[src/rtl/i2c_arbiter.sv]
// Two-requester round-robin arbiter in front of a single I2C master.
// Define I2C_ARBITER_TIMEOUT_EN to compile in the WAIT timeout counter and abort pulse.
module i2c_arbiter #(
    parameter int unsigned TIMEOUT_CYCLES = 50000
) (
    input  logic       clk,
    input  logic       reset_n,

    input  logic       req0,
    input  logic [6:0] addr0,
    input  logic       rw0,
    input  logic [7:0] wdata0,
    output logic       done0,
    output logic [7:0] rdata0,
    output logic       err0,

    input  logic       req1,
    input  logic [6:0] addr1,
    input  logic       rw1,
    input  logic [7:0] wdata1,
    output logic       done1,
    output logic [7:0] rdata1,
    output logic       err1,

    output logic [1:0] grant,

    output logic       m_start,
    output logic [6:0] m_addr,
    output logic       m_rw,
    output logic [7:0] m_wdata,
    input  logic       m_busy,
    input  logic       m_done,
    input  logic [7:0] m_rdata,
    input  logic       m_nack,

    output logic       abort
);

    typedef enum logic [1:0] {
        StIdle,
        StIssue,
        StWait,
        StResp
    } state_t;

    state_t r_state;
    logic   r_owner;
    logic   r_last;

    logic   w_any;
    logic   w_pick;

`ifdef I2C_ARBITER_TIMEOUT_EN
    localparam int unsigned CNT_W = (TIMEOUT_CYCLES > 2) ? $clog2(TIMEOUT_CYCLES) : 1;
    localparam logic [CNT_W-1:0] CNT_LAST = CNT_W'(TIMEOUT_CYCLES - 1);

    logic [CNT_W-1:0] r_cnt;
`else
    logic w_unused_timeout;
    assign w_unused_timeout = ^TIMEOUT_CYCLES;
`endif

    // On a tie the requester that did not own the bus last wins; r_last resets to 1
    // so requester 0 takes the first tie.
    assign w_any  = req0 | req1;
    assign w_pick = (req0 && req1) ? ~r_last : req1;

    always_ff @(posedge clk or negedge reset_n) begin
        if (!reset_n) begin
            r_state <= StIdle;
            r_owner <= 1'b0;
            r_last  <= 1'b1;
            grant   <= 2'b00;
            m_start <= 1'b0;
            m_addr  <= 7'h00;
            m_rw    <= 1'b0;
            m_wdata <= 8'h00;
            abort   <= 1'b0;
            done0   <= 1'b0;
            rdata0  <= 8'h00;
            err0    <= 1'b0;
            done1   <= 1'b0;
            rdata1  <= 8'h00;
            err1    <= 1'b0;
`ifdef I2C_ARBITER_TIMEOUT_EN
            r_cnt   <= '0;
`endif
        end else begin
            m_start <= 1'b0;
            abort   <= 1'b0;
            done0   <= 1'b0;
            done1   <= 1'b0;

            unique case (r_state)
                StIdle: begin
                    if (w_any && !m_busy) begin
                        r_owner <= w_pick;
                        grant   <= w_pick ? 2'b10 : 2'b01;
                        m_addr  <= w_pick ? addr1 : addr0;
                        m_rw    <= w_pick ? rw1 : rw0;
                        m_wdata <= w_pick ? wdata1 : wdata0;
                        r_state <= StIssue;
                    end
                end

                StIssue: begin
                    m_start <= 1'b1;
                    r_state <= StWait;
                end

                // Completion takes precedence over a coincident timeout.
                StWait: begin
                    if (m_done) begin
                        if (r_owner) begin
                            rdata1 <= m_rw ? m_rdata : 8'h00;
                            err1   <= m_nack;
                            done1  <= 1'b1;
                        end else begin
                            rdata0 <= m_rw ? m_rdata : 8'h00;
                            err0   <= m_nack;
                            done0  <= 1'b1;
                        end
                        r_state <= StResp;
                    end
`ifdef I2C_ARBITER_TIMEOUT_EN
                    else if (r_cnt == CNT_LAST) begin
                        abort <= 1'b1;
                        if (r_owner) begin
                            rdata1 <= 8'h00;
                            err1   <= 1'b1;
                            done1  <= 1'b1;
                        end else begin
                            rdata0 <= 8'h00;
                            err0   <= 1'b1;
                            done0  <= 1'b1;
                        end
                        r_state <= StResp;
                    end else begin
                        r_cnt <= r_cnt + CNT_W'(1);
                    end
`endif
                end

                StResp: begin
                    grant   <= 2'b00;
                    r_last  <= r_owner;
`ifdef I2C_ARBITER_TIMEOUT_EN
                    r_cnt   <= '0;
`endif
                    r_state <= StIdle;
                end
            endcase
        end
    end

endmodule

[config.mk]
export PLATFORM = ihp-sg13g2
export DESIGN_NAME = i2c_arbiter
export DESIGN_NICKNAME = d
export VERILOG_FILES = /design/src/rtl/i2c_arbiter.sv
export SDC_FILE = /design/constraint.sdc
export NUM_CORES = 1
export LEC_CHECK = 0
export BUFFER_PORTS_ARGS = -buffer_cell sg13g2_buf_2
export CAP_MARGIN = 40
export CELL_PAD_IN_SITES_DETAIL_PLACEMENT = 2
export CELL_PAD_IN_SITES_GLOBAL_PLACEMENT = 2
export CORE_MARGIN = 35
export CORE_UTILIZATION = 32
export CTS_BUF_LIST = sg13g2_buf_4
export CTS_CLUSTER_SIZE = 8
export DETAILED_ROUTE_END_ITERATION = 7
export MAX_ROUTING_LAYER = Metal4
export PLACE_DENSITY = 0.91
export SLEW_MARGIN = 20
export SYNTH_ARGS = -nofsm -noshare
export SYNTH_HDL_FRONTEND = slang
export SYNTH_SLANG_ARGS = --single-unit
[constraint.sdc]
create_clock -name clk -period 1.1 [get_ports clk]
set_input_delay 0.22 -clock clk [delete_from_list [all_inputs] [get_ports clk]]
set_output_delay 0.22 -clock clk [all_outputs]
set_load 0.02 [all_outputs]
Word-level counts from Yosys, hierarchy flattened. Index checks and enable logic that the tools add are counted.

Bits of input ports: 47. Output and inout bits: 40. Flip-flop bits (word level): 43.

Bitwise gates (word level): 3. Eq/ne operators: 5. Reductions and logical operators: 10. Multiplexer cells: 18.

Operators with widths (count): $mux 8 (2); $mux 1 (9); $mux 2 (4); $pmux 2 s4 (1); $mux 7 (1); $reduce_and 2->1 (3); $reduce_and 3->1 (2); $eq 2x2->1 const B (2); $ne 2x2->1 const B (2); $pmux 2 s2 (1); $eq 2x1->1 const B (1); $logic_and 1x1->1 (2); $logic_not 2->1 (1); $not 1->1 (2); $reduce_bool 2->1 (1); $logic_not 1->1 (1); $or 1x1->1 (1).

Depth between registers and ports, before layout. Gate-level depths: netlist (run 1).

Depth after elaboration: 5. Depth in mapped cells: 7. Mapped depth without buffers: 4.

Worst setup path before layout (run 1). Ideal clock, no wire load.

Path kind: input to register. From: input port req0. To: register m_addr[2]. Arrival time: 754 ps. Stages on the path: 7. Buffers on the path: 3. Setup slack: 218 ps. Setup time: 128 ps. Cells stage by stage: buf_8 -> inv_1 -> o21ai_1 -> buf_4 -> buf_4 -> o21ai_1 -> a22oi_1.

Cells in the longest elaborated chain, start to end: 3.

Ends and longest elaborated chain: start: declaration (RTL line 9) `input logic req0,`; $logic_and 1x1->1 / $or 1x1->1 (equally long branches) (RTL line 66, 65); $mux 1 / $logic_and 1x1->1 (equally long branches) (RTL line 66, 96); $mux 7 / $reduce_and 2->1 (equally long branches); end signal: assignment (RTL line 99) `m_addr <= w_pick ? addr1 : addr0;`; end: declaration (RTL line 28) `output logic [6:0] m_addr,`.

Parallel ways exist; a longest one is shown, timed or not. A chain may end at the register's enable or synchronous reset.

Worst setup path in the final report (run 1).
From: register r_state[1]. To: register rdata0[2].

Cells in the longest elaborated chain, start to end: 2.

Ends and longest elaborated chain: start: declaration (RTL line 46) `state_t r_state;`; start signal: assignment (RTL line 70) `r_state <= StIdle;`; start signal: assignment (RTL line 102) `r_state <= StIssue;`; start signal: assignment (RTL line 108) `r_state <= StWait;`; $eq 2x2->1 (RTL line 94) `unique case (r_state)`; $reduce_and 3->1 (no line); end signal: assignment (RTL line 119) `rdata0 <= m_rw ? m_rdata : 8'h00;`; end: declaration (RTL line 14) `output logic [7:0] rdata0,`.

No other way between the ends.

==> results of run 1 <==
critical path, delay by kind of cell, from the launching register on:
kind,cells,cell delay (ns)
AND/OR/NAND/NOR,3,0.38
flip-flops,1,0.22
multiplexers,1,0.16
buffers and inverters,1,0.12
stage by stage:
stage	setup WS, ns	std cells
after floorplan	0.218	168
after global placement	0.114	265
after detailed placement	0.0166	265
after CTS	0.0543	279
after global routing	0.00566	279
final	0.0940	279
cell usage in the layout (no fill, tap or decap), drive strengths merged:
| cell type | synthesis | layout |
|---|---|---|
| nand3b | 16 | 16 |
| inv | 18 | 23 |
| o21ai | 22 | 22 |
| and2 | 8 | 8 |
| and3 | 1 | 1 |
| nor2b | 2 | 2 |
| nor2 | 1 | 1 |
| a22oi | 16 | 16 |
| nor3 | 1 | 1 |
| nand3 | 2 | 2 |
| or2 | 1 | 1 |
| tielo | 1 | 1 |
| mux2 | 18 | 18 |
| buf | 12 | 118 |
| dfrbpq | 43 | 43 |
| nand2 | 6 | 6 |
how the worst max path moves through the flow:
| stage | to | cells past startpoint |
|---|---|---|
| final | rdata0[2]$_DFFE_PN0P_ | 5 |
| after global routing | m_addr[1]$_DFFE_PN0P_ | 4 |
| after CTS | rdata0[3]$_DFFE_PN0P_ | 5 |
| after detailed placement | rdata0[2]$_DFFE_PN0P_ | 5 |
| after global placement | m_addr[6]$_DFFE_PN0P_ | 6 |
| after floorplan | m_addr[2]$_DFFE_PN0P_ | 7 |
area by class of cell:
cell class,instances,share of cell area (%)
flip-flops and latches,43,47.1
multi-input cells,94,24.8
clock inverters,5,0.609
inverters,18,2.19
repair buffers,109,22.2
tie cells,1,0.162
clock buffers,9,2.92
registers in the layout, summed over array words and instances (netlist names), 2 cells and up:
| name | count |
|---|---|
| m_addr | 7 |
| rdata0 | 8 |
| m_wdata | 8 |
| grant | 2 |
| r_state | 2 |
| rdata1 | 8 |
power by group through the flow:
stage	clock network (mW)	registers, mW	logic [mW]
detailed placement	0	3.30	1.91
finish	0.683	3.27	1.85
global route	0.757	3.33	2.05
CTS	0.694	3.28	1.92
global placement	0	3.27	1.83
floorplan	0	3.59	0.677
repair_timing:
item,4_1_cts,5_1_grt
resized for setup,1,1
cloned,0,0
pin swaps,0,1
endpoints found under the setup margin,2,8
kinds of logic after synthesis:
family,count (synthesis),share of synthesized area (%)
compound gates,38,10.8
flops,43,60.9
simple gates,38,11.6
mux,18,9.44
other cells,1,0.210
buf+inv,30,7.13
Yosys cell counts, types with 2 or more instances:
| library cell | number |
|---|---|
| buf_1 | 4 |
| dfrbpq_1 | 43 |
| a22oi_1 | 16 |
| nand2_1 | 6 |
| nand3_1 | 2 |
| o21ai_1 | 22 |
| nand3b_1 | 16 |
| buf_4 | 6 |
| inv_1 | 18 |
| mux2_1 | 18 |
| and2_1 | 8 |
| nor2b_1 | 2 |
layer usage:
metal   wire, um  vias up
Metal5         0        -
Metal4         2        0
Metal3      5050        2
Metal2      5660      758
Metal1         -      827
==> impl_metrics.py, run 1 <==
metrics = {
    "hold_path": {
        "hold_path_end": "err1$_DFFE_PN0P_",
        "hold_class": "in2reg",
        "min_from": "m_nack",
        "hold_path_depth": 2,
    },
    "global_routing": {
        "grt_pass1_vias": 1823,
        "antenna_found_initial": 0,
        "grt_max_degree": 9,
        "grt_use_metal3_pct": 7.94,
        "grt_use_metal4_pct": 0,
        "grt_pass1_wl_mm": 15.4,
        "metal2_usage_pct": 11.2,
        "grt.overflow.total": 0,
        "track_usage_pct": 6.52,
        "grt_most_used_layer": "Metal2",
    },
    "logic_synthesis": {
        "yosysUniqueCellTypes": 19,
        "synth_top_area_share_pct": 60.9,
        "synth_cells": 168,
        "synth_top_area_cell": "dfrbpq_1",
        "ys_seq_area_share_pct": 60.9,
        "synth_ff_type": "dfrbpq_1",
        "synthTopCellsByArea": "dfrbpq_1, mux2_1, nand3b_1",
        "synth_warnings": 1,
        "syn_avg_cell_area_um2": 20.6,
        "synthesis.area_mm2": 0.00346,
        "syn_nets": 215,
        "synth-seq-cells": 43,
    },
    "final_layout": {
        "nFillCells": 665,
        "final_area_mm2": 0.00447,
        "area_growth_pct": 29.1,
        "seq_area_mm2": 0.00211,
        "post-route-util_pct": 43.9,
        "diodes": 0,
        "nNetsFinal": 323,
        "drive_above_1_share_pct": 37.3,
        "multi_input_area_mm2": 0.00111,
    },
    "timing": {
        "setup_tns_ns": 0,
        "clock_skew_ns": 0.00455,
        "fanout_violations": 0,
        "hold_slack_ns": 0.188,
        "drv_slew": 0,
        "fin_crit_ns": 1.01,
        "setup_viol": 0,
        "worstMarginPinSlew_ns": 0.305,
        "min_period_over_period_pct": 91.5,
        "fmax_mhz": 994,
        "final-hold-violation-count": 0,
        "slew_headroom_pct": 87.8,
        "rsz0062_at_grt": "no",
    },
    "detailed_routing": {
        "wl_per_cell_um": 38.4,
        "drt-vias-per-instance": 5.69,
        "drt-total-wl_mm": 10.7,
        "drtAntennaViolNets": 0,
        "vias": 1587,
        "drc": 0,
        "drt_first_pass_iters": 4,
        "drtIter0Drc": 35,
    },
    "pwr": {
        "clkPwrFrac_pct": 11.7,
        "max-vdd-ir-drop_uv": 15600,
        "p_leak_nw": 377,
        "power_switching_mw": 1.67,
        "finalPower_mw": 5.81,
        "p_int_mw": 4.14,
        "pwr-share-comb_pct": 31.9,
        "switching_share_pct": 28.7,
        "power.density_mw_per_mm2": 1300,
        "pwr-share-seq_pct": 56.3,
    },
    "critical_path": {
        "r2r-start": "r_state[1]$_DFFE_PN0P_",
        "cp.required_ns": 1.21,
        "slowest_delay_ns": 0.22,
        "worstSetupPathType": "reg2reg",
        "crit_chain": "nor2b_2, nand2_1, nor2_2, buf_8, mux2_1",
        "critPathArrivalTime_ns": 1.12,
        "regToRegEndpoint": "rdata0[2]$_DFFE_PN0P_",
        "cp_max_fo": 8,
        "cpMaxStageDelayCell": "dfrbpq_1",
        "crit_path_end_kind": "flop",
        "critPathLaunch": "r_state[1]$_DFFE_PN0P_",
        "rr_worst_depth": 5,
        "worst-r2r-setup-slack_ns": 0.09,
        "start_kind": "flop",
    },
    "floorplanning": {
        "initial_core_util_pct": 34.0,
        "die_h_um": 174,
        "tap_cells": 0,
        "boundaryPins": 87,
        "die_area_mm2": 0.0303,
        "core_area_mm2": 0.0102,
        "fp.dieW_um": 174,
        "num_rows": 26,
    },
    "place": {
        "hpwl_mm": 9.13,
        "dpl_cell_area_mm2": 0.00431,
        "port_buffers": 85,
        "place_congestion": 0.700,
    },
    "cts": {
        "htreeDepth": 3,
        "numCtsBuffers": 9,
        "insertion_delay_ns": 0.23,
        "clk_pin_slew_worst_paths_ns": 0.05,
        "post-cts-setup-buffers": 0,
        "clockRootBuffer": "buf_4",
        "holdBufCountCts": 0,
        "clk_path_buf_depth": 2,
        "cts_tree": "built",
        "clock-sinks": 43,
    },
    "status": {
        "run_status": "finished clean",
    },
    "run": {
        "maxCapViolations": 0,
    },
}
Power figures use the tool's default switching activity.
==> run 2, diff against run 1 <==
Settings changed: CAP_MARGIN 40 to 5.
Clock period 1.1 ns to 1 ns, I/O delays scaled along.
==> impl_metrics.py, run 2 (synthesized netlist as in run 1, its figures left out) <==
metrics = {
    "pwr": {
        "max-vdd-ir-drop_uv": 10700,
        "clkPwrFrac_pct": 11.5,
        "p_int_mw": 4.60,
        "finalPower_mw": 6.45,
        "p_leak_nw": 373,
        "power_switching_mw": 1.85,
        "switching_share_pct": 28.7,
        "power.density_mw_per_mm2": 1420,
        "pwr-share-seq_pct": 55.8,
        "pwr-share-comb_pct": 32.7,
    },
    "timing": {
        "final-hold-violation-count": 0,
        "drv_slew": 0,
        "worstMarginPinSlew_ns": 0.213,
        "fin_crit_ns": 0.941,
        "setup_viol": 0,
        "fanout_violations": 0,
        "fmax_mhz": 1060,
        "slew_headroom_pct": 91.5,
        "clock_skew_ns": 0.00253,
        "min_period_over_period_pct": 94.1,
        "setup_tns_ns": 0,
        "hold_slack_ns": 0.163,
    },
    "final_layout": {
        "nNetsFinal": 331,
        "diodes": 0,
        "reg.largest.list": "m_wdata (8), rdata0 (8), rdata1 (8)",
        "drive_above_1_share_pct": 38.3,
        "final_common_cell": "buf_2",
        "final_area_mm2": 0.00454,
        "mostFrequentLayoutCells": "buf_2, dfrbpq_1, inv_1, o21ai_1, buf_1",
        "post-route-util_pct": 44.6,
        "nFillCells": 671,
        "area_growth_pct": 31.2,
    },
    "cts": {
        "cts_tree": "built",
        "clk_path_buf_depth": 2,
        "htreeDepth": 3,
        "insertion_delay_ns": 0.23,
        "numCtsBuffers": 9,
        "clockRootBuffer": "buf_4",
        "clk_pin_slew_worst_paths_ns": 0.05,
        "clock-sinks": 43,
        "holdBufCountCts": 0,
    },
    "critical_path": {
        "cp.required_ns": 1.10,
        "slowest_delay_ns": 0.20,
        "cp_top_family": "buffers and inverters",
        "start_kind": "flop",
        "critPathArrivalTime_ns": 1.04,
        "cpMaxStageDelayCell": "dfrbpq_1",
        "crit_chain": "buf_1, nor3_2, o21ai_1, buf_2, buf_1, nand3_1, o21ai_1",
        "worstSetupPathType": "reg2reg",
        "critPathBufInv": 3,
        "cp_max_fo": 6,
        "crit_path_end_kind": "flop",
    },
    "global_routing": {
        "grt_pass1_vias": 1830,
        "track_usage_pct": 6.33,
        "grt.overflow.total": 0,
        "grt_max_degree": 9,
        "grt_pass1_wl_mm": 14.9,
        "antenna_found_initial": 0,
    },
    "floorplanning": {
        "die_area_mm2": 0.0303,
        "die_h_um": 174,
        "boundaryPins": 87,
        "num_rows": 26,
        "tap_cells": 0,
        "core_area_mm2": 0.0102,
        "initial_core_util_pct": 34.0,
        "fp.dieW_um": 174,
    },
    "detailed_routing": {
        "drt-vias-per-instance": 5.62,
        "drt-total-wl_mm": 10.7,
        "drt_first_pass_iters": 4,
        "drtAntennaViolNets": 0,
        "wl_per_cell_um": 37.3,
        "drc": 0,
        "drtIter0Drc": 41,
        "vias": 1613,
    },
    "place": {
        "place_congestion": 0.694,
        "port_buffers": 85,
        "dpl_cell_area_mm2": 0.00434,
        "hpwl_mm": 8.93,
    },
    "run": {
        "maxCapViolations": 0,
    },
    "hold_path": {
        "hold_class": "in2reg",
    },
    "status": {
        "run_status": "finished clean",
    },
}
-- run 2: path summary, 6_finish.rpt --
| check | from | end | slack (ns) | cells after the start |
|---|---|---|---|---|
| min in group asynchronous | reset_n | m_start$_DFF_PN0_ | 0.20 | 1 |
| hold reg to reg | grant[1]$_DFFE_PN0P_ | grant[1]$_DFFE_PN0P_ | 0.29 | 2 |
| setup / recovery | r_state[1]$_DFFE_PN0P_ | grant[0]$_DFFE_PN0P_ | 0.06 | 7 |
| hold / removal | m_done | r_state[0]$_DFFE_PN0P_ | 0.16 | 3 |
| max in group asynchronous | reset_n | rdata0[0]$_DFFE_PN0P_ | 0.50 | 3 |
| setup reg to reg | r_state[1]$_DFFE_PN0P_ | grant[0]$_DFFE_PN0P_ | 0.06 | 7 |
-- run 2: what timing repair did --
action                                  4_1_cts  5_1_grt
resized for setup                             0        9
endpoints found under the setup margin        0       24
endpoints found under the hold margin         0        0
setup buffers                                 0        3
-- run 2: worst reg2reg max path, stage by stage, from the launching register on --
cell and delay (ns):
dfrbpq_1 0.20, buf_1 0.11, nor3_2 0.06, o21ai_1 0.06, buf_2 0.14, buf_1 0.09
nand3_1 0.10, o21ai_1 0.06
-- run 2: stage by stage --
| step | setup WS [ns] | instances |
|---|---|---|
| 4_1_cts | 0.00524 | 284 |
| 5_1_grt | -0.0165 | 287 |
| 6_report | 0.0586 | 287 |
| 3_3_place_gp | 0.0655 | 270 |
| 2_1_floorplan | 0.127 | 168 |
| 3_5_place_dp | 0.00912 | 270 |
-- run 2: power by group through the flow --
| stage | Clock (mW) | Combinational, mW | Sequential, mW |
|---|---|---|---|
| floorplan | 0 | 0.745 | 3.95 |
| global placement | 0 | 2.03 | 3.59 |
| detailed placement | 0 | 2.11 | 3.62 |
| CTS | 0.774 | 2.13 | 3.60 |
| global route | 0.836 | 2.30 | 3.65 |
| finish | 0.744 | 2.11 | 3.60 |
-- run 2: cell type report --
class	count	area (um^2)	area share, %
inverter	18	98.0	2.16
multi-input combinational	94	1110	24.5
sequential	43	2110	46.4
tie	1	7.26	0.160
clock inverter	5	27.2	0.599
timing repair buffer	117	1060	23.3
clock buffer	9	131	2.88
-- run 2: metal layers --
metal   up-vias  GRT usage [%]  wire length (um)
Metal1      851              -                 -
Metal2      745           10.4              5390
Metal3       17           8.09              5190
Metal4        0              0               111
Metal5        -              -                 0
